This run uses the IHP SG13G2 PDK with a modified .lib file. The gates' delay, capacitance and power values were changed, so the results differ from those of the original IHP SG13G2. The other PDK files (.lef, .gds, wire RC) are unchanged.

File: config.mk
export PLATFORM = ihp-sg13g2
export DESIGN_NAME = sw_debounce
export DESIGN_NICKNAME = d
export VERILOG_FILES = /design/src/rtl/sw_debounce_pkg.sv /design/src/rtl/db_cell.sv /design/src/rtl/sw_debounce.sv
export SDC_FILE = /design/constraint.sdc
export NUM_CORES = 1
export LEC_CHECK = 0
export BUFFER_PORTS_ARGS = -buffer_cell sg13g2_buf_1
export CORE_MARGIN = 35
export CORE_UTILIZATION = 45
export CTS_BUF_LIST = sg13g2_buf_8
export DETAILED_ROUTE_END_ITERATION = 10
export LIB_FILES = /design/modified/sg13g2_stdcell_typ_1p20V_25C.lib
export RECOVER_POWER = 25
export SLEW_MARGIN = 20
export SYNTH_ARGS = -nofsm -noshare
export SYNTH_HDL_FRONTEND = slang
export SYNTH_SLANG_ARGS = --single-unit
File: constraint.sdc
create_clock -name clk -period 3.1 [get_ports clk]
set_clock_uncertainty 0.15 [all_clocks]
set_input_delay 0.31 -clock clk [delete_from_list [all_inputs] [get_ports clk]]
set_output_delay 0.31 -clock clk [all_outputs]
set_load 0.05 [all_outputs]
File: src/rtl/sw_debounce_pkg.sv
// Shared types and helpers for the slide-switch debouncer.
// Holds the per-cell state encoding and the counter-width rule.
package sw_debounce_pkg;

    typedef enum logic {
        IDLE  = 1'b0,
        COUNT = 1'b1
    } db_state_t;

    localparam int DEF_DB_CYCLES = 1_000_000;

    // The counter must be able to hold DB_CYCLES-1 at minimum.
    function automatic int db_cnt_w(input int n);
        return $clog2(n + 1);
    endfunction

endpackage

File: src/rtl/db_cell.sv
// Single-bit debouncer: two-flop synchroniser, stability counter and level register.
// Optional edge pulses are built only when SW_DEBOUNCE_EDGE_EN is defined.
module db_cell
    import sw_debounce_pkg::*;
#(
    parameter int DB_CYCLES = DEF_DB_CYCLES,
    parameter int CNT_W     = db_cnt_w(DEF_DB_CYCLES)
) (
    input  logic clk,
    input  logic rst,
    input  logic pin,
    output logic db,
    output logic rise,
    output logic fall
);

    localparam logic [CNT_W-1:0] CNT_LAST = CNT_W'(DB_CYCLES - 1);
    localparam logic [CNT_W-1:0] CNT_ONE  = CNT_W'(1);

    logic             s1_reg;
    logic             s2_reg;
    logic             db_reg;
    logic             db_next;
    db_state_t        state_reg;
    db_state_t        state_next;
    logic [CNT_W-1:0] cnt_reg;
    logic [CNT_W-1:0] cnt_next;
    logic             accept;

    always_ff @(posedge clk or posedge rst) begin
        if (rst) begin
            s1_reg    <= 1'b0;
            s2_reg    <= 1'b0;
            db_reg    <= 1'b0;
            state_reg <= IDLE;
            cnt_reg   <= '0;
        end else begin
            s1_reg    <= pin;
            s2_reg    <= s1_reg;
            db_reg    <= db_next;
            state_reg <= state_next;
            cnt_reg   <= cnt_next;
        end
    end

    always_comb begin
        state_next = state_reg;
        cnt_next   = cnt_reg;
        db_next    = db_reg;
        accept     = 1'b0;
        case (state_reg)
            IDLE: begin
                if (s2_reg != db_reg) begin
                    state_next = COUNT;
                    cnt_next   = CNT_ONE;
                end
            end
            COUNT: begin
                if (s2_reg == db_reg) begin
                    // Input fell back before the window expired: bounce rejected.
                    state_next = IDLE;
                    cnt_next   = '0;
                end else if (cnt_reg == CNT_LAST) begin
                    state_next = IDLE;
                    cnt_next   = '0;
                    db_next    = s2_reg;
                    accept     = 1'b1;
                end else begin
                    cnt_next = cnt_reg + CNT_ONE;
                end
            end
            default: begin
                state_next = IDLE;
                cnt_next   = '0;
            end
        endcase
    end

    assign db = db_reg;

`ifdef SW_DEBOUNCE_EDGE_EN
    logic rise_reg;
    logic fall_reg;

    // Pulses land on the same edge as the level update, so they line up with the new db.
    always_ff @(posedge clk or posedge rst) begin
        if (rst) begin
            rise_reg <= 1'b0;
            fall_reg <= 1'b0;
        end else begin
            rise_reg <= accept & s2_reg;
            fall_reg <= accept & ~s2_reg;
        end
    end

    assign rise = rise_reg;
    assign fall = fall_reg;
`else
    logic unused_accept;
    assign unused_accept = accept;
    assign rise          = 1'b0;
    assign fall          = 1'b0;
`endif

endmodule

File: src/rtl/sw_debounce.sv
// Slide-switch input conditioner: one db_cell per switch bit, wiring only.
// Define SW_DEBOUNCE_EDGE_EN to build the sw_rise/sw_fall pulse outputs.
module sw_debounce
    import sw_debounce_pkg::*;
#(
    parameter int WIDTH     = 8,
    parameter int DB_CYCLES = DEF_DB_CYCLES,
    parameter int CNT_W     = db_cnt_w(DB_CYCLES)
) (
    input  logic             clk,
    input  logic             rst,
    input  logic [WIDTH-1:0] sw_pin,
    output logic [WIDTH-1:0] sw_db,
    output logic [WIDTH-1:0] sw_rise,
    output logic [WIDTH-1:0] sw_fall
);

    genvar gi;
    generate
        for (gi = 0; gi < WIDTH; gi++) begin : g_cell
            db_cell #(
                .DB_CYCLES (DB_CYCLES),
                .CNT_W     (CNT_W)
            ) u_cell (
                .clk  (clk),
                .rst  (rst),
                .pin  (sw_pin[gi]),
                .db   (sw_db[gi]),
                .rise (sw_rise[gi]),
                .fall (sw_fall[gi])
            );
        end
    endgenerate

endmodule

File: ihp-sg13g2_excerpts/config.mk
# Some lines of ihp-sg13g2/config.mk
# The design's config.mk overrides what is set with ?=.
export DONT_USE_CELLS += \
sg13g2_lgcp_1 \
sg13g2_sighold \
sg13g2_slgcp_1 \
sg13g2_dfrbp_2
export IO_PLACER_V ?= Metal2
export IO_PLACER_H ?= Metal3
export MIN_ROUTING_LAYER    ?= Metal2
export MAX_ROUTING_LAYER    ?= Metal5
File: ihp-sg13g2_excerpts/tech.lef
# Some lines of ihp-sg13g2/lef/sg13g2_tech.lef
LAYER Metal1
  TYPE ROUTING ;
  DIRECTION HORIZONTAL ;
  PITCH 0.42 ;
  WIDTH 0.16 ;
END Metal1
LAYER Metal2
  TYPE ROUTING ;
  DIRECTION VERTICAL ;
  PITCH 0.48 ;
  WIDTH 0.20 ;
END Metal2
LAYER Metal3
  TYPE ROUTING ;
  DIRECTION HORIZONTAL ;
  PITCH 0.42 ;
  WIDTH 0.20 ;
END Metal3
LAYER Metal4
  TYPE ROUTING ;
  DIRECTION VERTICAL ;
  PITCH 0.48 ;
  WIDTH 0.20 ;
END Metal4
LAYER Metal5
  TYPE ROUTING ;
  DIRECTION HORIZONTAL ;
  PITCH 0.42 ;
  WIDTH 0.20 ;
END Metal5
# Some lines of ihp-sg13g2/lef/sg13g2_stdcell.lef
SITE CoreSite
  CLASS CORE ;
  SIZE 0.48 BY 3.78 ;
END CoreSite
File: ihp-sg13g2_excerpts/setRC.tcl
# Some lines of ihp-sg13g2/setRC.tcl
# kohm/um and pF/um, for estimates until the routed wires are extracted.
set_layer_rc -layer Metal2 -resistance 2.53519E-03 -capacitance 1.69121E-04
set_layer_rc -layer Metal3 -resistance 1.54329E-03 -capacitance 1.82832E-04
set_layer_rc -layer Metal4 -resistance 6.31424E-04 -capacitance 1.66454E-04
set_layer_rc -layer Metal5 -resistance 6.84051E-04 -capacitance 8.57431E-05
set_wire_rc -signal -resistance 2.07259E-03 -capacitance 1.73072E-04
set_wire_rc -clock -resistance 2.48603E-03 -capacitance 1.44812E-04
File: ihp-sg13g2_excerpts/modified/cells.lib
/* Modified .lib (not the original IHP SG13G2 values) */
/* An excerpt, not the whole library; the values are the modified ones that the flow read. It holds,
   for a selection of cell families, the type with the most instances after synthesis (run 1). Some
   cells of the worst setup path after synthesis (run 1) are included. Some of that path's arcs have
   their delay table, with only the index points near the path's slews and loads. Where several
   tables fit an arc's edges, the slowest sets its delay; tables that set no delay on this path are
   left out. Further tables are examples, with their first few index points only. Everything else is
   left out. */
/* /design/modified/sg13g2_stdcell_typ_1p20V_25C.lib (modified) */
library (sg13g2_stdcell_typ_1p20V_25C) {
  delay_model : table_lookup;
  capacitive_load_unit (1,pf);
  leakage_power_unit : "1pW";
  time_unit : "1ns";
  voltage_unit : "1V";
  nom_voltage : 1.2;
  power_lut_template (POWER_7x7ds1) {
    variable_1 : input_transition_time;
    variable_2 : total_output_net_capacitance;
  }
  lu_table_template (TIMING_DELAY_7x7ds1) {
    variable_1 : input_net_transition;
    variable_2 : total_output_net_capacitance;
  }
  power_lut_template (passive_POWER_7x1ds1) {
    variable_1 : input_transition_time;
  }
  cell (sg13g2_a21oi_1) {
    area : 9.072;
    cell_leakage_power : 151.11;
    pin (Y) {
      direction : "output";
      function : "!((A1*A2)+B1)";
      max_capacitance : 0.3;
    }
    pin (A1) {
      direction : "input";
      capacitance : 0.00430991;
    }
    pin (A2) {
      direction : "input";
      capacitance : 0.00436077;
    }
    pin (B1) {
      direction : "input";
      capacitance : 0.00411595;
    }
  }
  cell (sg13g2_a22oi_1) {
    area : 10.8486;
    pin (Y) {
      direction : "output";
      function : "!((A1*A2)+(B1*B2))";
      max_capacitance : 0.3;
      timing () {
        related_pin : "A2";
        timing_sense : negative_unate;
        timing_type : combinational;
        when : "(A1 * B1)";
        cell_rise (TIMING_DELAY_7x7ds1) {
          index_1 ("0.0186, 0.0966, 0.174");
          index_2 ("0.001, 0.0234, 0.039");
          values ( \
            "0.0417462, 0.130676, 0.191517", \
            "0.0621773, 0.153647, 0.214864", \
            "0.0749673, 0.172929, 0.234601" \
          );
        }
      }
    }
    pin (A1) {
      direction : "input";
      capacitance : 0.00443816;
    }
    pin (A2) {
      direction : "input";
      capacitance : 0.00442684;
    }
    pin (B1) {
      direction : "input";
      capacitance : 0.00434415;
    }
    pin (B2) {
      direction : "input";
      capacitance : 0.00431201;
    }
  }
  cell (sg13g2_and2_1) {
    area : 9.072;
    cell_leakage_power : 180.269;
    pin (X) {
      direction : "output";
      function : "(A*B)";
      max_capacitance : 0.3;
      timing () {
        related_pin : "A";
        timing_sense : positive_unate;
        timing_type : combinational;
        cell_rise (TIMING_DELAY_7x7ds1) {
          index_1 ("0.0186, 0.0966, 0.174");
          index_2 ("0.001, 0.0234");
          values ( \
            "0.0676235, 0.137784", \
            "0.100457, 0.17161", \
            "0.122003, 0.193999" \
          );
        }
      }
    }
    pin (A) {
      direction : "input";
      capacitance : 0.00261884;
    }
    pin (B) {
      direction : "input";
      capacitance : 0.0026122;
    }
  }
  cell (sg13g2_buf_1) {
    area : 7.2576;
    cell_leakage_power : 107.007;
    pin (X) {
      direction : "output";
      function : "A";
      max_capacitance : 0.3;
    }
    pin (A) {
      direction : "input";
      capacitance : 0.00258026;
    }
  }
  cell (sg13g2_buf_16) {
    area : 45.36;
    pin (X) {
      direction : "output";
      function : "A";
      max_capacitance : 4.8;
      timing () {
        related_pin : "A";
        timing_sense : positive_unate;
        timing_type : combinational;
        cell_rise (TIMING_DELAY_7x7ds1) {
          index_1 ("0.0186, 0.0966, 0.174");
          index_2 ("0.001, 0.3744");
          values ( \
            "0.0319027, 0.0740669", \
            "0.0533577, 0.0962023", \
            "0.0672748, 0.111269" \
          );
        }
      }
    }
    pin (A) {
      direction : "input";
      capacitance : 0.0194369;
    }
  }
  cell (sg13g2_dfrbpq_1) {
    area : 48.9888;
    cell_leakage_power : 433.939;
    pin (Q) {
      direction : "output";
      function : "IQ";
      max_capacitance : 0.3;
      timing () {
        related_pin : "CLK";
        timing_sense : non_unate;
        timing_type : rising_edge;
        cell_rise (TIMING_DELAY_7x7ds1) {
          index_1 ("0.0186, 0.0966");
          index_2 ("0.001, 0.0234");
          values ( \
            "0.128176, 0.181676", \
            "0.158984, 0.212956" \
          );
        }
      }
    }
    pin (CLK) {
      direction : "input";
      capacitance : 0.00296356;
      internal_power () {
        rise_power (passive_POWER_7x1ds1) {
          index_1 ("0.0186, 0.0966, 0.174");
          values ( \
            "0.0079537, 0.00767556, 0.00769457" \
          );
        }
      }
    }
    pin (D) {
      direction : "input";
      capacitance : 0.00151899;
    }
    pin (RESET_B) {
      direction : "input";
      capacitance : 0.00544273;
    }
    ff (IQ,IQN) {
      clear : "RESET_B'";
      clocked_on : "CLK";
      next_state : "D";
    }
  }
  cell (sg13g2_inv_1) {
    area : 5.4432;
    cell_leakage_power : 50.4026;
    pin (Y) {
      direction : "output";
      function : "!(A)";
      max_capacitance : 0.3;
      timing () {
        related_pin : "A";
        timing_sense : negative_unate;
        timing_type : combinational;
        cell_rise (TIMING_DELAY_7x7ds1) {
          index_1 ("0.0186, 0.0966");
          index_2 ("0.001, 0.0234, 0.039");
          values ( \
            "0.0125445, 0.0517871, 0.0781636", \
            "0.0242984, 0.0777012, 0.105129" \
          );
        }
      }
    }
    pin (A) {
      direction : "input";
      capacitance : 0.00375636;
    }
  }
  cell (sg13g2_mux2_1) {
    area : 18.144;
    cell_leakage_power : 310.387;
    pin (X) {
      direction : "output";
      function : "(!S*A0)+(S*A1)";
      max_capacitance : 0.3;
      timing () {
        related_pin : "A0";
        timing_sense : positive_unate;
        timing_type : combinational;
        cell_rise (TIMING_DELAY_7x7ds1) {
          index_1 ("0.0186, 0.0966, 0.174");
          index_2 ("0.001, 0.0234, 0.039");
          values ( \
            "0.0660981, 0.125182, 0.16232", \
            "0.0958103, 0.155173, 0.192392", \
            "0.116029, 0.176139, 0.213477" \
          );
        }
      }
    }
    pin (A0) {
      direction : "input";
      capacitance : 0.00278055;
    }
    pin (A1) {
      direction : "input";
      capacitance : 0.00288461;
    }
    pin (S) {
      direction : "input";
      capacitance : 0.00505031;
    }
  }
  cell (sg13g2_nand3_1) {
    area : 9.072;
    cell_leakage_power : 94.1596;
    pin (Y) {
      direction : "output";
      function : "!(A*B*C)";
      max_capacitance : 0.3;
      internal_power () {
        related_pin : "C";
        rise_power (POWER_7x7ds1) {
          index_1 ("0.0186, 0.0966");
          index_2 ("0.001, 0.0234");
          values ( \
            "0.00121075, 0.00121689", \
            "0.00110145, 0.00116196" \
          );
        }
      }
    }
    pin (A) {
      direction : "input";
      capacitance : 0.00431965;
    }
    pin (B) {
      direction : "input";
      capacitance : 0.00451424;
    }
    pin (C) {
      direction : "input";
      capacitance : 0.00446876;
    }
  }
  cell (sg13g2_nand3b_1) {
    area : 12.7008;
    pin (Y) {
      direction : "output";
      function : "!(!A_N*B*C)";
      max_capacitance : 0.3;
      timing () {
        related_pin : "A_N";
        timing_sense : positive_unate;
        timing_type : combinational;
        cell_fall (TIMING_DELAY_7x7ds1) {
          index_1 ("0.0966, 0.174, 0.3294");
          index_2 ("0.001, 0.0234");
          values ( \
            "0.109863, 0.25055", \
            "0.129675, 0.270437", \
            "0.158142, 0.298735" \
          );
        }
      }
    }
    pin (A_N) {
      direction : "input";
      capacitance : 0.00333384;
    }
    pin (B) {
      direction : "input";
      capacitance : 0.00445963;
    }
    pin (C) {
      direction : "input";
      capacitance : 0.00448476;
    }
  }
  cell (sg13g2_nand4_1) {
    area : 10.8864;
    pin (Y) {
      direction : "output";
      function : "!(A*B*C*D)";
      max_capacitance : 0.3;
      timing () {
        related_pin : "B";
        timing_sense : negative_unate;
        timing_type : combinational;
        cell_fall (TIMING_DELAY_7x7ds1) {
          index_1 ("0.0186, 0.0966, 0.174");
          index_2 ("0.001, 0.0234");
          values ( \
            "0.0726477, 0.254182", \
            "0.0990466, 0.28685", \
            "0.117847, 0.317827" \
          );
        }
      }
      timing () {
        related_pin : "D";
        timing_sense : negative_unate;
        timing_type : combinational;
        cell_fall (TIMING_DELAY_7x7ds1) {
          index_1 ("0.174, 0.3294");
          index_2 ("0.001, 0.0234");
          values ( \
            "0.12903, 0.319705", \
            "0.15554, 0.361095" \
          );
        }
      }
    }
    pin (A) {
      direction : "input";
      capacitance : 0.00430655;
    }
    pin (B) {
      direction : "input";
      capacitance : 0.00451551;
    }
    pin (C) {
      direction : "input";
      capacitance : 0.00454361;
    }
    pin (D) {
      direction : "input";
      capacitance : 0.00449901;
    }
  }
  cell (sg13g2_nor2_1) {
    area : 7.2576;
    cell_leakage_power : 100.337;
    pin (Y) {
      direction : "output";
      function : "!(A+B)";
      max_capacitance : 0.3;
    }
    pin (A) {
      direction : "input";
      capacitance : 0.00325353;
    }
    pin (B) {
      direction : "input";
      capacitance : 0.00312339;
    }
  }
  cell (sg13g2_nor4_2) {
    area : 21.7728;
    pin (Y) {
      direction : "output";
      function : "!(A+B+C+D)";
      max_capacitance : 0.6;
      timing () {
        related_pin : "A";
        timing_sense : negative_unate;
        timing_type : combinational;
        cell_rise (TIMING_DELAY_7x7ds1) {
          index_1 ("0.174, 0.3294");
          index_2 ("0.001, 0.0468, 0.078");
          values ( \
            "0.170179, 0.479136, 0.684766", \
            "0.19529, 0.517231, 0.723534" \
          );
        }
      }
    }
    pin (A) {
      direction : "input";
      capacitance : 0.006162;
    }
    pin (B) {
      direction : "input";
      capacitance : 0.00611736;
    }
    pin (C) {
      direction : "input";
      capacitance : 0.0060691;
    }
    pin (D) {
      direction : "input";
      capacitance : 0.00592135;
    }
  }
  cell (sg13g2_o21ai_1) {
    area : 9.072;
    cell_leakage_power : 91.1808;
    pin (Y) {
      direction : "output";
      function : "!((A1+A2)*B1)";
      max_capacitance : 0.3;
      timing () {
        related_pin : "A1";
        timing_sense : negative_unate;
        timing_type : combinational;
        cell_rise (TIMING_DELAY_7x7ds1) {
          index_1 ("0.0186, 0.0966");
          index_2 ("0.001, 0.0234");
          values ( \
            "0.0454522, 0.152066", \
            "0.0648368, 0.174102" \
          );
        }
      }
      internal_power () {
        related_pin : "B1";
        rise_power (POWER_7x7ds1) {
          index_1 ("0.0186, 0.0966, 0.174");
          index_2 ("0.001, 0.0234, 0.039");
          values ( \
            "0.000897593, 0.00116979, 0.00116575", \
            "0.000816306, 0.00104469, 0.00106534", \
            "0.000894894, 0.000968022, 0.00104029" \
          );
        }
      }
    }
    pin (A1) {
      direction : "input";
      capacitance : 0.00414701;
    }
    pin (A2) {
      direction : "input";
      capacitance : 0.00410894;
    }
    pin (B1) {
      direction : "input";
      capacitance : 0.00394784;
    }
  }
  cell (sg13g2_or2_1) {
    area : 9.072;
    cell_leakage_power : 145.917;
    pin (X) {
      direction : "output";
      function : "(A+B)";
      max_capacitance : 0.3;
      timing () {
        related_pin : "A";
        timing_sense : positive_unate;
        timing_type : combinational;
        cell_rise (TIMING_DELAY_7x7ds1) {
          index_1 ("0.0186, 0.0966");
          index_2 ("0.001, 0.0234, 0.039");
          values ( \
            "0.055803, 0.121118, 0.164116", \
            "0.0925951, 0.158428, 0.201479" \
          );
        }
      }
    }
    pin (A) {
      direction : "input";
      capacitance : 0.0037525;
    }
    pin (B) {
      direction : "input";
      capacitance : 0.00349162;
    }
  }
  cell (sg13g2_tielo) {
    area : 7.2576;
    cell_leakage_power : 58.4265;
    pin (L_LO) {
      direction : "output";
      function : "0";
    }
  }
  cell (sg13g2_xor2_1) {
    area : 14.5152;
    cell_leakage_power : 182.969;
    pin (X) {
      direction : "output";
      function : "(A^B)";
      max_capacitance : 0.3;
      timing () {
        related_pin : "A";
        timing_sense : non_unate;
        timing_type : combinational;
        cell_rise (TIMING_DELAY_7x7ds1) {
          index_1 ("0.0186, 0.0966, 0.174");
          index_2 ("0.001, 0.0234");
          values ( \
            "0.0481555, 0.156347", \
            "0.0716185, 0.183489", \
            "0.085977, 0.206337" \
          );
        }
      }
    }
    pin (A) {
      direction : "input";
      capacitance : 0.00804338;
    }
    pin (B) {
      direction : "input";
      capacitance : 0.00718985;
    }
  }
}
The following results are with the modified .lib, not the original.
---- The excerpt's cells in the synthesized netlist (run 1) ----
instances and area
  cell type                      number  total area (µm²)
  dfrbpq_1                       192     9405.8
  o21ai_1                        153     1388.0
  buf_1                          152     1103.2
  nand3_1                        130     1179.4
  nor2_1                         95      689.5
  inv_1                          76      413.7
  a21oi_1                        65      589.7
  nand4_1                        63      685.8
  a22oi_1                        37      401.4
  and2_1                         25      226.8
  xor2_1                         19      275.8
  or2_1                          15      136.1
  nand3b_1                       14      177.8
  mux2_1                         9       163.3
  nor4_2                         6       130.6
  buf_16                         1       45.4
  tielo                          1       7.3
  types not in the excerpt (14)  253     2491.2
  total                          1306    19510.7

---- Slew, load and delay along the worst setup path after synthesis (run 1) ----
Ideal clock, no wire load.
start of the path
  kind .................................... reg-to-reg
  launch clock arrival .................... 0.0000 ns
arc by arc
  cell type  arc       edges         input transition (ns)  load (pF)  cell delay (ns)
  dfrbpq_1   CLK to Q  rise to rise  0.0000                 0.0198     0.1656
  buf_16     A to X    rise to rise  0.0731                 0.0362     0.0509
  nand4_1    B to Y    rise to fall  0.0145                 0.0231     0.2503
  nor4_2     A to Y    fall to rise  0.2870                 0.0251     0.3561
  nand4_1    D to Y    rise to fall  0.3075                 0.0076     0.2115
  nand3b_1   A_N to Y  fall to fall  0.1396                 0.0044     0.1419
  a22oi_1    A2 to Y   fall to rise  0.0735                 0.0015     0.0582
end of the path
  arrival time ............................ 1.2345 ns
  required time ........................... 2.8503 ns
  setup slack ............................. 1.6158 ns

The following results are with the modified .lib, not the original.
==> results of run 1 <==
==> power groups by stage <==
stage / Clock (mW) / Combinational, mW / Sequential [mW]
floorplan: 0 / 0.175 / 2.49
global placement: 0 / 0.188 / 2.50
detailed placement: 0 / 0.191 / 2.51
CTS: 1.35 / 0.192 / 2.49
global route: 1.45 / 0.217 / 2.50
finish: 1.32 / 0.191 / 2.49
==> worst reg2reg max path: stages (launching register included) <==
cell and delay (ns):
sg13g2_dfrbpq_1 0.15, sg13g2_buf_1 0.09, sg13g2_and4_1 0.23, sg13g2_and3_1 0.22, sg13g2_nand4_1 0.43, sg13g2_nor2_1 0.21, sg13g2_mux2_1 0.17
==> Yosys cell counts (all sizes together) <==
master / instances / area (um2)
or2: 15 / 136
mux2: 9 / 163
a21o: 18 / 229
nand2: 101 / 733
or4: 6 / 87.1
nand4: 63 / 686
nand3: 130 / 1180
buf: 155 / 1180
nor4: 41 / 512
xnor2: 13 / 189
a21oi: 65 / 590
dfrbpq: 192 / 9410
inv: 76 / 414
and4: 13 / 189
nor2: 95 / 689
nand3b: 14 / 178
nand2b: 18 / 163
a22oi: 37 / 401
and2: 25 / 227
tielo: 1 / 7.26
and3: 10 / 127
or3: 5 / 63.5
o21ai: 153 / 1390
nor2b: 8 / 72.6
xor2: 19 / 276
nor3: 24 / 225
==> final cells by class <==
cell class	instances	area, um2	area share, %
multi-input cells	882	8500	41.7
clock buffers	49	1160	5.67
flip-flops and latches	192	9410	46.2
repair buffers	107	777	3.81
tie cells	16	116	0.570
inverters	76	414	2.03
==> placed cells by master, fill, tap and decap left out, drive strengths merged, types with 19 or more instances in the layout <==
| cell | n |
|---|---|
| a22oi | 37 |
| buf | 156 |
| nor4 | 41 |
| nand3 | 130 |
| o21ai | 153 |
| nand2 | 101 |
| nor2 | 95 |
| nor3 | 24 |
| inv | 76 |
| and2 | 25 |
| xor2 | 19 |
| dfrbpq | 192 |
| nand4 | 63 |
| a21oi | 65 |
==> worst paths after layout <==
path / start / end / cells after the start
worst min register to register: g_cell[5].u_cell.s1_reg / g_cell[5].u_cell.s2_reg / 0
min in group asynchronous: rst / g_cell[1].u_cell.cnt_reg[18] / 2
max in group asynchronous: rst / g_cell[3].u_cell.cnt_reg[5] / 7
worst max register to register: g_cell[4].u_cell.cnt_reg[0] / g_cell[4].u_cell.db / 6
worst min-delay path: g_cell[5].u_cell.s1_reg / g_cell[5].u_cell.s2_reg / 0
worst max-delay path: g_cell[4].u_cell.cnt_reg[0] / g_cell[4].u_cell.db / 6
==> kinds of logic (layout without fill, tap and decap cells) <==
logic type	after synthesis	after routing	share of synthesized area, %
simple gates	568	568	27.0
compound gates	273	273	13.4
buf+inv	231	232	8.17
flops	192	192	48.2
xor+xnor	32	32	2.38
mux	9	9	0.837
other cells	1	16	0.0372
==> metrics by stage <==
stage	power (mW)	hold slack [ns]	instances
after floorplan	2.67	0.0000591	1321
after global placement	2.69	0.000764	1273
after detailed placement	2.70	0.000563	1273
after CTS	4.04	0.00496	1322
after global routing	4.16	0.00917	1322
final	4.00	0.00390	1322
==> per-layer routing <==
layer / up-vias / global-route usage (%) / part of all wire [%] / routed length [um]
Metal1: 4677 / - / - / -
Metal2: 3960 / 12.7 / 54 / 16400
Metal3: 114 / 8.19 / 44 / 13400
Metal4: 2 / 0 / 1.5 / 440
Metal5: - / 0 / 0.013 / 4
==> run summary, run 1 <==
The maximum vdd drop is 2090 uV. Cells with a size suffix above 1 make up 4.24% of the layout. The required time at the worst-slack endpoint came out at 3.02 ns. In this run switching power makes up 23.4% of total power.

The clock tree from TritonCTS is done. The number of hold violations in the final report came out at 0. The kind of cell with the highest combined delay on the critical path is simple AND/OR/NAND/NOR gates. The largest net degree at the start of global routing came out at 17. The net count reported at finish came out at 1,334. The count of input and output buffers is 17. Power spread over the standard cell area amounts to 196 nW/um2. Dividing the detail-routed wire length by the instance count gives 22.9 um. The worst-case setup slack after placement came out at 1.39 ns. The number of antenna violations at the first check in global routing is 0. The total overflow reported by the global router is 0. The overall fraction of global-route tracks in use is 5.12%. The maximum frequency from static timing analysis is 574 MHz.

The setup path with the least slack is of type register to register. The flop-to-flop setup slack is 1.36 ns. The post-synthesis register bit count is 192. Internal power comes to 3.06 mW. STA puts the critical path data arrival time at 1.66 ns. The count of cells resized by post-cts repair came out at 0. The number of maximum-capacitance constraint violations came out at 0. The H-tree depth came out at 5.

Compared with the post-synthesis result, the final layout area differs by 4.41%. The checks that failed: fanout limit. The routed layout has 8,753 vias. The DRC violation count after routing came out at 0.

The vertical die dimension came out at 278 um. In this run, CTS created clock tree buffers numbering 49. The synthesized instance count came out at 1,306. The die boundary width came out at 278 um. The core footprint is 42,400 um2. The number of nets still failing antenna checks after routing is 0. The number of buffers added for setup after CTS came out at 0. Of the synthesized area, sequential elements account for 48.2%. Traced cell by cell, the critical path runs through buf_1 > and4_1 > and3_1 > nand4_1 > nor2_1 > mux2_1. Per report_power, the combinational group accounts for 4.8% of the total. The final cell area excluding filler cells came out at 20,400 um2.

The max-fanout violation count is 1. The HPWL after detailed placement came out at 21,800 um. The starting utilization of the core area is 46.0%. The number of DRC violations after detailed-routing iteration 0 came out at 441. The cell area after placement came out at 19,200 um2. The worst setup path is captured at a register.

The flow inserted 0 tap cells. 34 I/O pins were placed. The worst-case clock buffer depth came out at 3. The synthesized area per cell is 14.9 um2. The shortest period the worst path allows came out at 1.74 ns. The clock power share is 32.9%. The cell leakage power is 1460 nW. Setup violations remaining at the end of the flow were counted as 0.

The register with the most flip-flops in the layout has 160 of them. The cell at the root of the clock tree is sg13g2_buf_8. Setup repair after global routing left no endpoint under its margin. The max-slew violation count came out at 0. CTS saw 192 sinks. The largest single stage delay on the critical path is 0.43 ns. The clock transition time at the flip-flop clock pins of the worst setup and hold paths is 0.02 ns. The largest fanout on the critical path came out at 7. The utilization after layout is 48.0%. The final weighted congestion in routability-driven placement is 0.475. In this run, distinct cell masters in the synthesized netlist total 31.

The flow ran to the end, but the final reports show violations. The via count of the first global-routing pass was 8,571. Summed over all nets, the switching power comes to 0.937 mW.

The repair_antennas step left the layout with diodes totalling 0. STA classifies the critical path startpoint as a register. The worst hold path belongs to the class register to register. The first global-routing pass estimated 50,400 um of wire. After clock tree synthesis, the flow added hold-fix buffers numbering 0. The slew at the pin closest to its max-slew limit came out at 0.516 ns. The row count is 54. The iteration count of the initial detailed-routing pass came out at 4. The clock latency reported for the late side of the worst-skew pair is 0.17 ns. Dividing the detail-routed via count by the number of cells gives 6.62. The setup slack after layout is 1.36 ns. The worst-case headroom to the max-slew limit came out at 79.4%.

The die covers 77,400 um2. Among all stages on the critical path, the largest delay is contributed by sg13g2_nand4_1. The combined area of all synthesized cells is 19,500 um2.

The post-route clock period utilization came out at 56.2%. The total wire length came out at 30,200 um. The critical path buffer and inverter count is 1.

For this run, the number of Yosys warnings is 1. The sum of negative setup slack is 0 ns. The layout filler cell count is 2,506. The sequential group share of total power came out at 62.3%.
No activity file was read; power rests on OpenSTA's default activity.
==> inputs of run 2 (changes only) <==
--- a/config.mk
+++ b/config.mk
@@ -5,12 +5,14 @@
 export SDC_FILE = /design/constraint.sdc
 export NUM_CORES = 1
 export LEC_CHECK = 0
+export ABC_AREA = 1
 export BUFFER_PORTS_ARGS = -buffer_cell sg13g2_buf_1
 export CORE_MARGIN = 35
 export CORE_UTILIZATION = 45
 export CTS_BUF_LIST = sg13g2_buf_8
 export DETAILED_ROUTE_END_ITERATION = 10
 export LIB_FILES = /design/modified/sg13g2_stdcell_typ_1p20V_25C.lib
+export PLACE_DENSITY = 0.66
 export RECOVER_POWER = 25
 export SLEW_MARGIN = 20
 export SYNTH_ARGS = -nofsm -noshare
==> constraint.sdc (replaced) <==
create_clock -name clk -period 1.6 [get_ports clk]
set_clock_uncertainty 0.15 [all_clocks]
set_input_delay 0.16 -clock clk [delete_from_list [all_inputs] [get_ports clk]]
set_output_delay 0.16 -clock clk [all_outputs]
set_load 0.05 [all_outputs]
The following results are with the modified .lib, not the original.
==> run 2 against run 1 <==
  * The run ends with fanout limit, setup timing unresolved
  * Largest power group unchanged
  * Clock power is 91% higher
  * Largest cell class unchanged
  * Register-to-register slack worse by 1.8 ns
  * Non-clock buffer count is 241 higher
  * Highest routed layer is now Metal4
==> run summary, run 2 <==
The largest fanout on the critical path is 2 (-5). The first-pass GRT wire length is 49,500 um (-1.9%). The number of maximum-capacitance constraint violations is 0 (unchanged). The number of flip-flops in the largest register came out at 160 (unchanged). The HPWL after detailed placement came out at 19,200 um (-12%). The overall fraction of global-route tracks in use was 5.46% (+0.34 points). Among all flip-flop cells after synthesis, the most frequent one is sg13g2_dfrbpq_1. The utilization after layout was 56.5% (+8.4 points). The number of nets still failing antenna checks after routing is 0 (unchanged).

The routed length on Metal2 came out at 16,500 um (+0.54%). The storage element area was 9430 um2 (+0.29%). The shortest period the worst path allows came out at 2.04 ns (+0.302 ns). The total area of multi-input combinational cells is 6830 um2 (-20%). The checks that failed: fanout limit, setup timing. The fraction of synthesized area in multiplexers is 0.831% (-0.0056 points). The H-tree depth came out at 5 (unchanged). The setup slack after layout is -0.444 ns (-1.80 ns).

By area, the combinational part of the netlist is dominated by simple AND/OR/NAND/NOR gates. The average routed wire per standard cell is 19.2 um (-16%). Ranked by instance count, the synthesized netlist is headed by 202 x sg13g2_o21ai_1, 200 x sg13g2_nand2_1, 197 x sg13g2_inv_1. The starting utilization of the core area came out at 46.0% (about the same). The max-slew violation count is 0 (unchanged).

The clock transition time at the flip-flop clock pins of the worst setup and hold paths is 0.02 ns (about the same). The total overflow reported by the global router came out at 0 (unchanged). The area share of the largest cell type after synthesis came to 53.9% (+5.7 points). The clock latency reported for the late side of the worst-skew pair came out at 0.17 ns (about the same). The worst-case headroom to the max-slew limit came to 81.7% (+2.3 points).

The vertical die dimension is 267 um (-4.0%). TritonCTS built the clock tree. The share of the yosys chip area belonging to registers came to 53.9% (+5.7 points). The combined area of all synthesized cells is 17,500 um2 (-11%).

The total power consumption of the routed design is 7.74 mW (+93%). The synthesized area per cell is 15.0 um2 (+0.66%). The post-route clock period utilization was 128% (+72 points). The number of diodes came to 0 (unchanged).

The worst path arrival time came to 1.96 ns (+0.30 ns). The count of input and output buffers is 17 (unchanged). In this run the clock root is driven by a sg13g2_buf_8.

The yosys synthesis warning count came to 1 (unchanged). The routed length on Metal4 is 818 um (+86%). The worst setup path category is register to register. The clock buffer count from CTS came out at 49 (unchanged). The most common cell in the synthesized netlist is sg13g2_o21ai_1. The most numerous cell type found on the critical path is sg13g2_buf_1. Setup repair after global routing could not meet its margin everywhere. The via count of the first global-routing pass is 8,667 (+1.1%).

Leaving out fill and tap cells, the most frequent cell in the layout is sg13g2_buf_1. The maximum frequency from static timing analysis came out at 489 MHz (-15%). The row count is 51 (-5.6%). The maximum cell stage delay along the critical path is 0.16 ns (-0.27 ns). From synthesis to final layout, the design area changed by 22.7%. The area fraction in compound gates after synthesis was 14.6% (+1.3 points).

The net count reported at finish is 1,536 (+15%). The top layer used by detailed routing is Metal4. The fraction of synthesized cell area in xor and xnor cells was 2.91% (+0.53 points). The via density per instance came out at 5.57 (-16%). The fraction of layout cells with a size suffix above 1 is 13.5% (+9.2 points).

The endpoint type of the worst setup path is a register. The slew at the pin closest to its max-slew limit came out at 0.459 ns (-0.0569 ns). The cell leakage power is 1140 nW (-22%). The cell with the largest stage delay on the worst path is sg13g2_dfrbpq_2. After synthesis, the cell types taking the most area are sg13g2_dfrbpq_1 54%, sg13g2_o21ai_1 10%, sg13g2_nand2_1 8.3%. The total of endpoints with negative setup slack in the final report was 29 (+29). The worst-case clock buffer depth was 3 (unchanged). The max-fanout violation count came out at 1 (unchanged). Of all cell types, the one taking the most synthesized area is sg13g2_dfrbpq_1. The final cell area excluding filler cells came out at 21,400 um2 (+5.1%). The largest net degree at the start of global routing is 17 (unchanged). The final weighted congestion in routability-driven placement came out at 0.472 (-0.57%). The Metal3 layer wire length in the routed design is 12,000 um (-11%). The total power density per cell area came to 362 nW/um2 (+84%). The DRC violation count after routing came out at 0 (unchanged).

The maximum vdd drop is 6190 uV (+200%). The total number of vias is 8,486 (-3.1%). The post-route worst hold slack is 0.00386 ns (-0.0000407 ns). The flow ran to the end, but the final reports show violations.

The worst setup path is launched from a register. The total wire length is 29,200 um (-3.3%). The required time at the worst-slack endpoint was 1.51 ns (-1.51 ns). The synthesized instance count came out at 1,161 (-11%). The iteration count of the initial detailed-routing pass came out at 4 (unchanged).

The core footprint came out at 37,900 um2 (-11%). The layout filler cell count came out at 2,059 (-18%). The library cells used most frequently in the layout, excluding fill and tap cells, are 292 x sg13g2_buf_1, 202 x sg13g2_o21ai_1, 189 x sg13g2_inv_1. The number of hold violations in the final report is 0 (unchanged). The number of clock sinks is 192 (unchanged). The well-tap cell count came out at 0 (unchanged). The count of unique library cells instantiated by Yosys came to 24 (-23%). The floorplan die area is 71,300 um2 (-7.9%). The number of ports placed on the die boundary is 34 (unchanged).

The post-synthesis register bit count is 192 (unchanged). The die boundary width was 267 um (-4.0%). The simple logic cell fraction of the synthesized area was 19.5% (-7.5 points). The cell area after placement is 18,900 um2 (-1.5%). The class of the worst hold path is register to register. The number of antenna violations at the first check in global routing is 0 (unchanged). The number of DRC violations after detailed-routing iteration 0 was 409 (-7.3%). The worst-case setup slack after placement came out at -0.255 ns (-1.64 ns).
==> run 2: changes by cell type after synthesis, sizes merged, moves of 26 or more <==
cell	before	now
nand2	101	203
buf	155	49
nand4	63	19
inv	76	197
o21ai	153	202
nor4	41	15
nand3	130	38
==> run 2: path summary, 6_finish.rpt <==
path	start	to	slack (ns)	cells after the start
min in group asynchronous	rst	g_cell[1].u_cell.s1_reg	0.29	3
max in group asynchronous	rst	g_cell[3].u_cell.cnt_reg[1]	0.54	7
worst min register to register	g_cell[0].u_cell.s1_reg	g_cell[0].u_cell.s2_reg	0.004	0
worst max-delay path	g_cell[3].u_cell.cnt_reg[0]	g_cell[3].u_cell.cnt_reg[9]	-0.44	32
worst max register to register	g_cell[3].u_cell.cnt_reg[0]	g_cell[3].u_cell.cnt_reg[9]	-0.44	32
worst min-delay path	g_cell[0].u_cell.s1_reg	g_cell[0].u_cell.s2_reg	0.004	0
==> run 2: logic make-up after synthesis <==
kind of cell	count (synthesis)
mux	8
compound gates	277
xor+xnor	35
simple gates	402
buf+inv	246
flops	192
other cells	1
==> run 2: worst max-delay path, delay by kind of cell (launching register included) <==
kind	cells	cell delay, ns
and+or+nand+nor	7	0.66
DFF	1	0.16
buffers and inverters	23	0.90
AOI/OAI and AO/OA	2	0.09
==> run 2: layout make-up <==
cell class                 instances  area share (%)
sequential                       192            44.0
clock buffer                      49            5.40
tie                               16           0.542
inverter                         197            5.07
multi-input combinational        722            31.9
timing repair buffer             348            13.1
==> run 2: layer usage <==
layer / GRT usage [%] / up-vias
Metal1: - / 4626
Metal2: 14.1 / 3724
Metal3: 8.18 / 136
Metal4: 0.159 / 0
Metal5: 0 / -
==> run 2: where the power goes <==
part / switching, mW / total, mW / internal (mW)
clock network: 1.39 / 2.52 / 1.13
logic: 0.335 / 0.414 / 0.0792
registers: 0.0430 / 4.81 / 4.77
total: 1.77 / 7.74 / 5.97
==> run 2: timing repair <==
action,4_1_cts,5_1_grt
hold endpoints to repair,8,3
gates resized for setup,46,59
pin swaps,45,53
hold buffers,8,1
setup buffers,155,53
setup endpoints to repair,31,60
==> run 2: metrics by stage <==
step,TNS [ns],cells
after floorplan,-22.46,1176
after global placement,-1.97,1347
after detailed placement,-2.62,1347
after CTS,-2.68,1554
after global routing,-8.74,1524
final,-4.10,1524
